[src/rtl/vga_timing_pkg.sv]
// Shared types for the VGA/DVI timing generator.
// Axis state encoding and the packed shadow bundle for one axis.
package vga_timing_pkg;

    localparam int DEF_CW = 12;

    typedef enum logic [2:0] {
        ST_IDLE,
        ST_SYNC,
        ST_BP,
        ST_ACTIVE,
        ST_FP
    } axis_state_e;

    typedef struct packed {
        logic [DEF_CW-1:0] sync;
        logic [DEF_CW-1:0] bp;
        logic [DEF_CW-1:0] active;
        logic [DEF_CW-1:0] fp;
    } timing_t;

endpackage

[src/rtl/vga_axis_fsm.sv]
// One timing axis: state, down-counter, zero-length clamp,
// shadowed field lengths and the active-index counter.
module vga_axis_fsm
    import vga_timing_pkg::*;
#(
    parameter int CW = DEF_CW
) (
    input  logic          CLK,
    input  logic          RST,
    input  logic          adv_i,
    input  logic          cap_i,
    input  timing_t       fld_i,
    input  logic          pol_i,
    output axis_state_e   st_d_o,
    output logic [CW-1:0] cnt_d_o,
    output logic [CW-1:0] idx_d_o,
    output logic          pol_d_o,
    output logic          sync_ent_o,
    output logic          line_end_o
);

    axis_state_e   st_q, st_d;
    logic [CW-1:0] cnt_q, cnt_d;
    logic [CW-1:0] idx_q, idx_d;
    timing_t       shd_q, shd_d;
    logic          pol_q, pol_d;
    logic          cap, last;

    function automatic logic [CW-1:0] flen(axis_state_e s, timing_t t);
        logic [DEF_CW-1:0] v;
        case (s)
            ST_SYNC:   v = t.sync;
            ST_BP:     v = t.bp;
            ST_ACTIVE: v = t.active;
            default:   v = t.fp;
        endcase
        return (v == '0) ? CW'(1) : CW'(v);
    endfunction

    assign last       = (cnt_q <= CW'(1));
    assign cap        = cap_i | (adv_i & (st_q == ST_IDLE));
    assign sync_ent_o = adv_i & ((st_q == ST_IDLE) | ((st_q == ST_FP) & last));
    assign line_end_o = adv_i & (st_q == ST_FP) & last;

    always_comb begin
        st_d  = st_q;
        cnt_d = cnt_q;
        idx_d = idx_q;
        shd_d = shd_q;
        pol_d = pol_q;
        if (adv_i) begin
            // Captured values apply to the length loaded on this same edge
            if (cap) begin
                shd_d = fld_i;
                pol_d = pol_i;
            end
            if (st_q == ST_IDLE || last) begin
                unique case (st_q)
                    ST_IDLE:   st_d = ST_SYNC;
                    ST_SYNC:   st_d = ST_BP;
                    ST_BP:     st_d = ST_ACTIVE;
                    ST_ACTIVE: st_d = ST_FP;
                    ST_FP:     st_d = ST_SYNC;
                    default:   st_d = ST_IDLE;
                endcase
                cnt_d = flen(st_d, shd_d);
            end else begin
                cnt_d = cnt_q - CW'(1);
            end
            idx_d = (st_q == ST_ACTIVE && st_d == ST_ACTIVE)
                  ? idx_q + CW'(1) : '0;
        end
    end

    always_ff @(posedge CLK or posedge RST) begin
        if (RST) begin
            st_q  <= ST_IDLE;
            cnt_q <= '0;
            idx_q <= '0;
            shd_q <= '0;
            pol_q <= 1'b0;
        end else begin
            st_q  <= st_d;
            cnt_q <= cnt_d;
            idx_q <= idx_d;
            shd_q <= shd_d;
            pol_q <= pol_d;
        end
    end

    assign st_d_o  = st_d;
    assign cnt_d_o = cnt_d;
    assign idx_d_o = idx_d;
    assign pol_d_o = pol_d;

endmodule

[src/rtl/vga_timing_gen.sv]
// VGA/DVI timing generator with CE, frame-synchronous shadows and strobes.
// Define VGA_TIMING_TESTPAT_EN to build the grid/ramp test pattern on GEN_RGB.
module vga_timing_gen
    import vga_timing_pkg::*;
#(
    parameter int CW    = DEF_CW,
    parameter int RGB_W = 24
) (
    input  logic             CLK,
    input  logic             RST,
    input  logic             CE,
    input  logic [CW-1:0]    H_SYNC,
    input  logic [CW-1:0]    H_BACK_PORCH,
    input  logic [CW-1:0]    H_ACTIVE,
    input  logic [CW-1:0]    H_FRONT_PORCH,
    input  logic [CW-1:0]    V_SYNC,
    input  logic [CW-1:0]    V_BACK_PORCH,
    input  logic [CW-1:0]    V_ACTIVE,
    input  logic [CW-1:0]    V_FRONT_PORCH,
    input  logic             H_SYNC_POL,
    input  logic             V_SYNC_POL,
    output logic             GEN_ACTIVE,
    output logic             GEN_HSYNC,
    output logic             GEN_VSYNC,
    output logic             GEN_HSYNCP,
    output logic             GEN_VSYNCP,
    output logic [CW-1:0]    GEN_HCNT,
    output logic [CW-1:0]    GEN_VCNT,
    output logic             GEN_SOF,
    output logic             GEN_EOL,
    output logic [RGB_W-1:0] GEN_RGB
);

    timing_t       h_fld, v_fld;
    axis_state_e   h_st, v_st;
    logic [CW-1:0] h_cnt, v_cnt, h_idx, v_idx;
    logic          h_pol, v_pol, h_ent, v_ent, h_lend, v_lend;
    logic          unused_ok;

    assign h_fld = '{sync: DEF_CW'(H_SYNC), bp: DEF_CW'(H_BACK_PORCH),
                     active: DEF_CW'(H_ACTIVE), fp: DEF_CW'(H_FRONT_PORCH)};
    assign v_fld = '{sync: DEF_CW'(V_SYNC), bp: DEF_CW'(V_BACK_PORCH),
                     active: DEF_CW'(V_ACTIVE), fp: DEF_CW'(V_FRONT_PORCH)};

    vga_axis_fsm #(.CW(CW)) u_h (
        .CLK(CLK), .RST(RST), .adv_i(CE), .cap_i(v_ent),
        .fld_i(h_fld), .pol_i(H_SYNC_POL),
        .st_d_o(h_st), .cnt_d_o(h_cnt), .idx_d_o(h_idx), .pol_d_o(h_pol),
        .sync_ent_o(h_ent), .line_end_o(h_lend)
    );

    vga_axis_fsm #(.CW(CW)) u_v (
        .CLK(CLK), .RST(RST), .adv_i(CE & h_lend), .cap_i(v_ent),
        .fld_i(v_fld), .pol_i(V_SYNC_POL),
        .st_d_o(v_st), .cnt_d_o(v_cnt), .idx_d_o(v_idx), .pol_d_o(v_pol),
        .sync_ent_o(v_ent), .line_end_o(v_lend)
    );

    assign unused_ok = ^{h_ent, v_lend, v_cnt};

    logic          act_d, hs_d, vs_d, hsp_d, vsp_d, sof_d, eol_d;
    logic          act_q, hs_q, vs_q, hsp_q, vsp_q, sof_q, eol_q;
    logic [CW-1:0] hcnt_q, vcnt_q;

    // Outputs register the axes' next state so they move with the FSMs
    assign act_d = (h_st == ST_ACTIVE) & (v_st == ST_ACTIVE);
    assign hs_d  = (h_st == ST_SYNC);
    assign vs_d  = (v_st == ST_SYNC);
    assign hsp_d = (h_st != ST_IDLE) & (hs_d ~^ h_pol);
    assign vsp_d = (v_st != ST_IDLE) & (vs_d ~^ v_pol);
    assign sof_d = act_d & (h_idx == '0) & (v_idx == '0);
    assign eol_d = act_d & (h_cnt == CW'(1));

    always_ff @(posedge CLK or posedge RST) begin
        if (RST) begin
            act_q  <= 1'b0;
            hs_q   <= 1'b0;
            vs_q   <= 1'b0;
            hsp_q  <= 1'b0;
            vsp_q  <= 1'b0;
            sof_q  <= 1'b0;
            eol_q  <= 1'b0;
            hcnt_q <= '0;
            vcnt_q <= '0;
        end else if (CE) begin
            act_q  <= act_d;
            hs_q   <= hs_d;
            vs_q   <= vs_d;
            hsp_q  <= hsp_d;
            vsp_q  <= vsp_d;
            sof_q  <= sof_d;
            eol_q  <= eol_d;
            hcnt_q <= h_idx;
            vcnt_q <= v_idx;
        end
    end

    assign GEN_ACTIVE = act_q;
    assign GEN_HSYNC  = hs_q;
    assign GEN_VSYNC  = vs_q;
    assign GEN_HSYNCP = hsp_q;
    assign GEN_VSYNCP = vsp_q;
    assign GEN_SOF    = sof_q;
    assign GEN_EOL    = eol_q;
    assign GEN_HCNT   = hcnt_q;
    assign GEN_VCNT   = vcnt_q;

`ifdef VGA_TIMING_TESTPAT_EN
    localparam int S = RGB_W / 3;
    logic [S-1:0]     ramp;
    logic [RGB_W-1:0] rgb_d, rgb_q;

    assign ramp = S'({h_idx[7:0], {S{1'b0}}} >> 8);

    always_comb begin
        rgb_d = '0;
        if (act_d) begin
            if (h_idx[3:0] == 4'd0 || v_idx[3:0] == 4'd0) begin
                rgb_d = '1;
            end else begin
                unique case (v_idx[5:4])
                    2'd0:    rgb_d = RGB_W'({ramp, ramp, ramp});
                    2'd1:    rgb_d = RGB_W'({ramp, {2*S{1'b0}}});
                    2'd2:    rgb_d = RGB_W'({{S{1'b0}}, ramp, {S{1'b0}}});
                    default: rgb_d = RGB_W'({{2*S{1'b0}}, ramp});
                endcase
            end
        end
    end

    always_ff @(posedge CLK or posedge RST) begin
        if (RST) rgb_q <= '0;
        else if (CE) rgb_q <= rgb_d;
    end

    assign GEN_RGB = rgb_q;
`else
    assign GEN_RGB = '0;
`endif

endmodule

[config.mk]
export PLATFORM = asap7
export DESIGN_NAME = vga_timing_gen
export DESIGN_NICKNAME = d
export VERILOG_FILES = /design/src/rtl/vga_timing_pkg.sv /design/src/rtl/vga_axis_fsm.sv /design/src/rtl/vga_timing_gen.sv
export SDC_FILE = /design/constraint.sdc
export NUM_CORES = 1
export LEC_CHECK = 0
export BUFFER_PORTS_ARGS = -buffer_cell BUFx2_ASAP7_75t_R
export CAP_MARGIN = 0
export CORE_MARGIN = 1
export CORE_UTILIZATION = 55
export CORNER = BC
export DETAILED_ROUTE_END_ITERATION = 7
export PLACE_DENSITY = 0.9
export SYNTH_ARGS = -nofsm -noshare
export SYNTH_HDL_FRONTEND = slang
export SYNTH_SLANG_ARGS = --single-unit
[constraint.sdc]
# times in ps, capacitances in fF
create_clock -name CLK -period 560 [get_ports CLK]
set_clock_uncertainty 10 [all_clocks]
set_input_delay 84 -clock CLK [delete_from_list [all_inputs] [get_ports CLK]]
set_output_delay 84 -clock CLK [all_outputs]
set_load 5 [all_outputs]
# == Word-level counts from Yosys, hierarchy flattened ==
# Index checks and enable logic that the tools add are counted.
# classes
add_sub_neg,4
magnitude_cmp,2
eq_ne,21
muxes,33
n_bitwise,18
reduce_logical,14
# ops
op,count
$mux 12,13
$mux 48,2
$pmux 12 s3,2
$logic_not 12->1,4
$eq 3x2->1 const B,12
$mux 3,10
$add 12x1->12 const B,2
$le 12x1->1 const B,2
$pmux 3 s4,2
$sub 12x1->12 const B,2
$eq 3x1->1 const B,6
$and 1x1->1,13
$eq 12x1->1 const B,1
$eq 3x3->1 const B,2
$logic_not 3->1,2
$reduce_bool 3->1,2
$mux 1,4
$reduce_or 2->1,2
$or 1x1->1,3
$logic_and 1x1->1,2
$logic_or 1x1->1,2
$xnor 1x1->1,2
# totals
reg_bits,183
out_inout_bits,55

# == Logic depth before layout (Yosys ltp) ==
# Gate-level depths: netlist (run 1).
# depth
word_depth,16
mapped_depth,13
mapped_depth_nobuf,9

# == Cells and area by module ==
# A second synthesis (run 1) with hierarchy kept.
# hier_totals
hier_cells,1134
area_unflattened_um2,155.335
# modules_own_cells
module,instances,cells_each,area_per_inst_um2,seq_area_each_um2
vga_axis_fsm at u_v,1,487,67.010,28.810
vga_axis_fsm at u_h,1,467,64.998,28.810
vga_timing_gen,1,180,23.328,11.751

# == Least setup slack after synthesis (run 1) ==
# No wires, ideal clock.
# synth_timing
kind,input to register
start,in CE
end,reg u_h.cnt_q[0]
arrival_ps,297.5
required_ps,535.2
slack_ps,237.7
stages,10
path_buffers,3
cell_sequence,BUFx2 AND3x1 BUFx2 BUFx2 OR3x1 AO21x1 AND4x1 AND4x1 AND5x1 OA211x2
# synth_between
elab_chain_len,13
elab_cells_between_ends,14
# synth_lines
element,line,text
"start, declared",vga_timing_gen.sv:11,"input logic CE,"
$and 1x1->1 (2 in series),vga_axis_fsm.sv:43,assign line_end_o = adv_i & (st_q == ST_FP) & last;
$and 1x1->1,vga_timing_gen.sv:53,".CLK(CLK), .RST(RST), .adv_i(CE & h_lend), .cap_i(v_ent),"
$and 1x1->1,vga_axis_fsm.sv:42,assign sync_ent_o = adv_i & ((st_q == ST_IDLE) | ((st_q == ST_FP) & last));
$or 1x1->1,vga_axis_fsm.sv:41,assign cap = cap_i | (adv_i & (st_q == ST_IDLE));
$mux 48,vga_axis_fsm.sv:53,if (cap) begin
$pmux 12 s3,vga_axis_fsm.sv:31,case (s)
$mux 12,vga_axis_fsm.sv:57,if (st_q == ST_IDLE || last) begin
$mux 12,vga_axis_fsm.sv:51,if (adv_i) begin
$logic_not 12->1,vga_axis_fsm.sv:37,return (v == '0) ? CW'(1) : CW'(v);
$mux 12,vga_axis_fsm.sv:37,
$mux 12,vga_axis_fsm.sv:57,
$mux 12 (*),vga_axis_fsm.sv:51,
named net h_cnt[0],vga_timing_gen.sv:36,"logic [CW-1:0] h_cnt, v_cnt, h_idx, v_idx;"
"end signal, assigned",vga_axis_fsm.sv:84,cnt_q <= cnt_d;
"end, declared",vga_axis_fsm.sv:23,"logic [CW-1:0] cnt_q, cnt_d;"
# Mark *: on every way through the listed nets, which the timed path passes. The rest lies on a longest branch. The select of a mux whose other input is x is not followed.
# A chain may end at the register's enable or synchronous reset.

# == Worst setup path in the final report (run 1) ==
# layout_timing
start,reg u_h.cnt_q[7]
end,reg u_v.cnt_q[0]
# layout_between
elab_chain_len,12
elab_cells_between_ends,13
# layout_lines
element,line,text
$le 12x1->1 (*),vga_axis_fsm.sv:40,assign last = (cnt_q <= CW'(1));
$and 1x1->1 (*),vga_axis_fsm.sv:43,
$and 1x1->1 (*),vga_timing_gen.sv:53,
"$and 1x1->1, on equally long branches","vga_axis_fsm.sv:42, vga_axis_fsm.sv:41",
$or 1x1->1,vga_axis_fsm.sv:41,
$mux 48,vga_axis_fsm.sv:53,
$pmux 12 s3,vga_axis_fsm.sv:31,
$mux 12,vga_axis_fsm.sv:57,
$mux 12,vga_axis_fsm.sv:51,
$logic_not 12->1,vga_axis_fsm.sv:37,
$mux 12,vga_axis_fsm.sv:37,
$mux 12,vga_axis_fsm.sv:57,
"end signal, assigned",vga_axis_fsm.sv:84,
"end, declared",vga_axis_fsm.sv:23,
# Every way passes the cells marked *; elsewhere a longest branch is shown, timed or not. The select of a mux whose other input is x is not followed.

==> results of run 1 <==
cell type report:
type	instances	area share, %
multi-input combinational	616	37.7
inverter	146	3.78
clock buffer	18	2.12
sequential	183	40.9
clock inverter	14	1.91
tap	120	2.06
tie	207	5.33
timing repair buffer	140	6.29
through the flow:
step,worst slack (ps),total power (W),std cells
floorplan,121,0.000480,1235
global placement,142,0.000496,1411
detailed placement,137,0.000497,1412
CTS,154,0.000915,1444
global route,137,0.000936,1444
finish,147,0.000914,1444
power breakdown:
group / leakage [nW] / total (W) / internal [W] / switching (W)
Sequential: 21.8 / 0.000394 / 0.000382 / 0.0000119
Clock: 4.88 / 0.000425 / 0.000205 / 0.000220
Combinational: 68.5 / 0.0000948 / 0.0000357 / 0.0000590
Total: 95.2 / 0.000914 / 0.000623 / 0.000291
critical path, cell delays in order (launching register included):
cell         delay [ps]
DFFASRHQNx1          54
AND4x1               31
AND3x1               40
AND4x2               72
BUFx6f               43
NOR2x1               14
AO21x2               22
AOI221x1             17
AND4x1               28
AO31x2               16
AO22x2               15
path summary, 6_finish.rpt:
path                               start       endpoint  slack [ps]  cells after the start
max                         u_h.cnt_q[7]   u_v.cnt_q[0]         147                     10
min                          H_ACTIVE[8]  u_h.shd_q[20]          17                      3
max reg2reg                 u_h.cnt_q[7]   u_v.cnt_q[0]         147                     10
min reg2reg                u_h.shd_q[40]  u_h.shd_q[40]          28                      1
max in group asynchronous            RST   u_v.idx_q[8]         375                      4
min in group asynchronous            RST  u_h.shd_q[20]          32                      2
registers in the layout (all words and copies together), names as in the netlist:
name	count
u_h.shd_q	48
u_v.shd_q	48
GEN_HCNT	12
GEN_VCNT	12
u_h.cnt_q	12
u_h.idx_q	12
u_v.cnt_q	12
u_v.idx_q	12
u_h.st_q	3
u_v.st_q	3
GEN_ACTIVE	1
GEN_EOL	1
GEN_HSYNC	1
GEN_HSYNCP	1
GEN_SOF	1
GEN_VSYNC	1
GEN_VSYNCP	1
u_h.pol_q	1
u_v.pol_q	1
synthesized netlist by cell type (4+ instances only):
library cell,instances
AO32x1,4
DFFASRHQNx1,183
AO21x2,13
OR3x1,32
AO33x2,10
OR4x1,8
OR5x1,5
INVx1,146
OAI22x1,9
XNOR2x2,13
XOR2x2,11
BUFx3,7
OAI21x1,34
BUFx2,64
AO21x1,98
BUFx12f,6
AND2x2,50
AOI21x1,10
AND3x1,36
OA211x2,6
BUFx6f,4
AND5x1,7
AO221x1,8
OA21x2,28
NAND2x1,65
AND4x1,28
NOR2x1,66
OA22x2,4
AO22x1,13
OR2x2,25
AOI221x1,11
cell families after synthesis:
group | count (synthesis)
simple gates | 332
compound gates | 258
buf+inv | 229
flops | 183
xor+xnor | 24
fa+ha+maj | 2
other cells | 2
routing by layer:
metal  track usage, %  vias up  share of wire, %
M7                  0        -                 0
M2               24.7     5585                35
M6                  0        0                 0
M5               2.61        2               3.2
M1                  -     3795                 -
M3               20.5      803                49
M4               2.94       99                13
==> summary.md, run 1 <==
| Metric | Value |
|---|---|
| Mapped Area | 147 um^2 |
| Worst EP required | 599 ps |
| Share of layout cells above drive strength 1 | 26.4% |
| Ys Warns | 1 |
| Clock latency on the worst-skew pair | 66 ps |
| Compound-Gate Fraction of Synth Area | 19.9% |
| M4 WL post-DR | 366 um |
| Die height | 18.4 um |
| XOR/XNOR Fraction of Synth Area | 2.61% |
| Top cell type by total area after synthesis | DFFASRHQNx1 |
| Core ar. | 264 um^2 |
| Critical path startpoint category | register |
| Util after Layout | 64.3% |
| Hold-fix buffers at CTS | 0 |
| Boundary Pins | 156 |
| Worst rel slew slack | 34.7% |
| Global Route Usage Sum | 10.3% |
| First-pass GRT wire length | 4610 um |
| P&R area growth vs syn | 15.2% |
| H-tree depth | 4 |
| Final period util | 73.8% |
| Setup violations, final | 0 |
| CTS resizes | 0 |
| Root Buffer Master | BUFx4 |
| Clk buf depth | 2 |
| Setup Buffers After CTS | 0 |
| Post-synth top area share | 47.0% |
| Synth area leaders | DFFASRHQNx1 47%, AO21x1 5.8%, INVx1 4.3%, NOR2x1 3.9%, NAND2x1 3.9% |
| Final hold violations | 0 |
| TritonCTS clock tree | built |
| Hold/Removal Path Class | in -> reg |
| Most frequent cells in the layout | 183 x DFFASRHQNx1, 183 x TIEHIx1, 145 x INVx1 |
| Post-route cell area | 170 um^2 |
| Via density | 7.12 |
| Starting Density | 55.8% |
| Fin Setup TNS | 0 ps |
| Total grt overflow | 0 |
| CP Data Arrival Time | 452 ps |
| Measured slew at the worst slew-check pin | 209 ps |
| DR WL M3 | 1410 um |
| Sink Count | 183 |
| Die area | 338 um^2 |
| Unrepaired setup endpoints after global routing | no |
| Top_reg_cell synth | DFFASRHQNx1 |
| Pin count of the biggest net entering global routing | 58 |
| Drt total wl | 2870 um |
| Sequential share of the synthesized area | 47.0% |
| Row cnt | 60 |
| # DRC | 0 |
| Cell variety after synth | 48 |
| Synth Register Bits | 183 |
| Wire per inst | 1.99 um |
| Vias in the first global route | 9,420 |
| Status | finished, final reports clean |
| Final-layout fill cell count | 1,250 |
| Worst VDD drop | 0.00241 V |
| CP endpoint kind | register |
| Worst-path fanout max | 48 |
| Detailed placement HPWL | 2120 um |
| Pwr/cell area | 5380 nW/um^2 |
| Input/output buffers | 131 |
| Final critical-path required period | 413 ps |
| Fraction of registers with async set/reset | 100% |
| Drt initial violations | 288 |
| Ant diodes | 0 |
| Via count | 10,300 |
| Max Slew Vio Count | 0 |
| Multi-input gate area | 63.9 um^2 |
| Placed Instance Area | 163 um^2 |
| Final net count | 1,412 |
| Max-cap violation count | 0 |
| Die X | 18.4 um |
| DRT Pass-1 Iters | 4 |
| CTS Buf Count | 17 |
| Syn Inst Count | 1,030 |
| CTS clk-pin slew, worst paths | 17 ps |
| M2 wire length | 1000 um |
| Post-route antenna net violation count | 0 |
| Post-synthesis simple-gate area fraction | 20.7% |
| Worst hold margin | 17.2 ps |
| Setup CP Type | reg -> reg |
| Routability cong. | 0.555 |
| Syn Area/Cell | 0.143 um^2 |
| FMAX | 2420 MHz |
| Adder-cell share of the synthesized area | 0.178% |
| Pleak | 95.2 nW |
| Largest family of logic cells by synthesized area | simple AND/OR/NAND/NOR gates |
| Seq. cell area | 69.4 um^2 |
No activity file was read; power rests on OpenSTA's default activity.
==> run 2: changes to the inputs <==
==> constraint.sdc (replaced) <==
# times in ps, capacitances in fF
create_clock -name CLK -period 420 [get_ports CLK]
set_clock_uncertainty 10 [all_clocks]
set_input_delay 63 -clock CLK [delete_from_list [all_inputs] [get_ports CLK]]
set_output_delay 63 -clock CLK [all_outputs]
set_load 5 [all_outputs]
==> summary.md, run 2 (synthesis gave the netlist of run 1 again) <==
| Metric | Value |
|---|---|
| Status | finished, final reports clean |
| Multi-input gate area | 63.9 um^2 (unchanged) |
| Drt initial violations | 345 (+20%) |
| Worst VDD drop | 0.00369 V (+53%) |
| Hold-fix buffers at CTS | 35 (+35) |
| Hold/Removal Path Class | in -> reg |
| Biggest regs | u_h.shd_q: 48 flops, u_v.shd_q: 48 flops |
| CTS Buf Count | 17 (unchanged) |
| Setup Buffers After CTS | 0 (unchanged) |
| Global Route Usage Sum | 10.5% (+0.24 points) |
| Unrepaired setup endpoints after global routing | no |
| CP Data Arrival Time | 406 ps (-47 ps) |
| Final-layout fill cell count | 1,238 (-0.96%) |
| Util after Layout | 65.4% (+1.1 points) |
| Vias in the first global route | 9,758 (+3.6%) |
| Wire per inst | 2.01 um (+0.93%) |
| Boundary Pins | 156 (unchanged) |
| Max-cap violation count | 0 (unchanged) |
| Routability cong. | 0.607 (+9.4%) |
| Hold endpoint | u_v.shd_q[40] |
| Final hold violations | 0 (unchanged) |
| Setup violations, final | 0 (unchanged) |
| R2r setup slk | 52 ps (-95 ps) |
| M2 wire length | 954 um (-5.0%) |
| Hold Path Depth | 2 (-1) |
| Pleak | 97.5 nW (+2.4%) |
| Pwr/cell area | 7110 nW/um^2 (+32%) |
| Seq. cell area | 69.4 um^2 (unchanged) |
| FMAX | 2720 MHz (+12%) |
| Setup WS pre-CTS | 61.8 ps (-75.4 ps) |
| Final net count | 1,454 (+3.0%) |
| Starting Density | 55.8% (unchanged) |
| Max Slew Vio Count | 0 (unchanged) |
| Detailed placement HPWL | 2170 um (+2.2%) |
| Critical path startpoint category | register |
| Core ar. | 264 um^2 (unchanged) |
| Clock group share of total power | 46.3% (-0.2 points) |
| M4 WL post-DR | 442 um (+21%) |
| Die X | 18.4 um (unchanged) |
| Setup ws final | 51.8 ps (-95.0 ps) |
| First-pass GRT wire length | 4710 um (+2.3%) |
| CP endpoint kind | register |
| Share of layout cells above drive strength 1 | 28.7% (+2.3 points) |
| Post-route antenna net violation count | 0 (unchanged) |
| P&R area growth vs syn | 17.2% |
| Clk buf depth | 2 (unchanged) |
| Die height | 18.4 um (unchanged) |
| Via count | 10,600 (+2.6%) |
| # DRC | 0 (unchanged) |
| Input/output buffers | 131 (unchanged) |
| Row cnt | 60 (unchanged) |
| DR top layer | M5 |
| Fin Setup TNS | 0 ps (unchanged) |
| Final critical-path required period | 368 ps (-45.0 ps) |
| Worst reg2reg path depth | 10 (unchanged) |
| Flop pwr share | 42.7% (-0.4 points) |
| CTS clk-pin slew, worst paths | 16 ps (about the same) |
| Sink Count | 183 (unchanged) |
| Post-route cell area | 173 um^2 (+1.8%) |
| Hold path startpoint | V_SYNC[4] |
| Power share of the combinational group | 11.0% (+0.6 points) |
| Most frequent cells in the layout | 183 x DFFASRHQNx1, 183 x TIEHIx1, 170 x BUFx2 |
| Worst-path fanout max | 18 (-63%) |
| Root Buffer Master | BUFx4 |
| H-tree depth | 4 (unchanged) |
| Setup CP Type | reg -> reg |
| Ant diodes | 0 (unchanged) |
| P_sw | 0.000393 W (+35%) |
| CTS resizes | 0 (unchanged) |
| Sw frac | 32.0% (+0.14 points) |
| Reg2Reg Launch Point | u_h.cnt_q[7] |
| DRT Pass-1 Iters | 4 (unchanged) |
| Internal Dissipation | 0.000836 W (+34%) |
| Via density | 7.10 (-0.31%) |
| DR WL M3 | 1480 um (+5.1%) |
| Reg2reg end | u_h.cnt_q[0] |
| Clock latency on the worst-skew pair | 66 ps (about the same) |
| Placed Instance Area | 163 um^2 (+0.20%) |
| Worst EP required | 458 ps (-142 ps) |
| TritonCTS clock tree | built |
| Worst rel slew slack | 45.8% (+11 points) |
| Pin count of the biggest net entering global routing | 72 (+24%) |
| Pwr Total | 0.00123 W (+34%) |
| Measured slew at the worst slew-check pin | 173 ps (-35.6 ps) |
| Total grt overflow | 0 (unchanged) |
| Drt total wl | 2980 um (+3.9%) |
| Final period util | 87.7% (+14 points) |
| Die area | 338 um^2 (unchanged) |
[run 2: changes by cell type in the layout (fill, tap and decap cells not counted), sizes merged]
cell     before  now
CKINVDC       8    7
INV         152  153
BUF         158  200
[run 2: worst max-delay path: stages (launching register included)]
cell         delay, ps
DFFASRHQNx1         53
AND4x1              30
AND3x1              39
AND4x2              52
BUFx6f              28
OR3x1               18
AO21x1              14
AND4x1              26
AND4x1              22
AND5x1              29
OA211x2             20
[run 2: per-stage QoR]
stage | std cells | hold slack, ps
after floorplan | 1235 | 26.2
after global placement | 1415 | 27.5
after detailed placement | 1415 | 27.8
after CTS | 1482 | 0.113
after global routing | 1486 | 0.176
final | 1486 | 2.29
[run 2: layout make-up]
type / count / area share [%]
Clock buffer: 18 / 2.08
Clock inverter: 14 / 1.77
Inverter: 146 / 3.71
Multi-Input combinational cell: 616 / 37.0
Sequential cell: 183 / 40.1
Tap cell: 120 / 2.02
Tie cell: 207 / 5.24
Timing Repair Buffer: 182 / 8.02
[run 2: per-layer routing]
layer  vias to the layer above  track usage [%]
M1                        3879                -
M2                        5672             24.7
M3                         903             21.1
M4                          96             3.25
M5                           0             2.85
M6                           0                0
M7                           -                0
[run 2: worst max-delay path by stage]
| stage | from | end | slack [ps] |
|---|---|---|---|
| after floorplan | RST | GEN_ACTIVE | 2 |
| after global placement | u_h.cnt_q[7] | u_h.cnt_q[0] | 67 |
| after detailed placement | u_h.cnt_q[7] | u_h.cnt_q[0] | 62 |
| after CTS | u_h.cnt_q[7] | u_h.cnt_q[0] | 57 |
| after global routing | u_h.cnt_q[7] | u_h.cnt_q[0] | 46 |
| final | u_h.cnt_q[7] | u_h.cnt_q[0] | 52 |
[run 2: power by group through the flow]
stage / logic [W] / clock network, W / registers (W)
6_report: 0.000135 / 0.000569 / 0.000525
5_1_grt: 0.000142 / 0.000586 / 0.000526
4_1_cts: 0.000133 / 0.000570 / 0.000525
3_5_place_dp: 0.000125 / 0 / 0.000538
3_3_place_gp: 0.000124 / 0 / 0.000537
2_1_floorplan: 0.0000964 / 0 / 0.000544
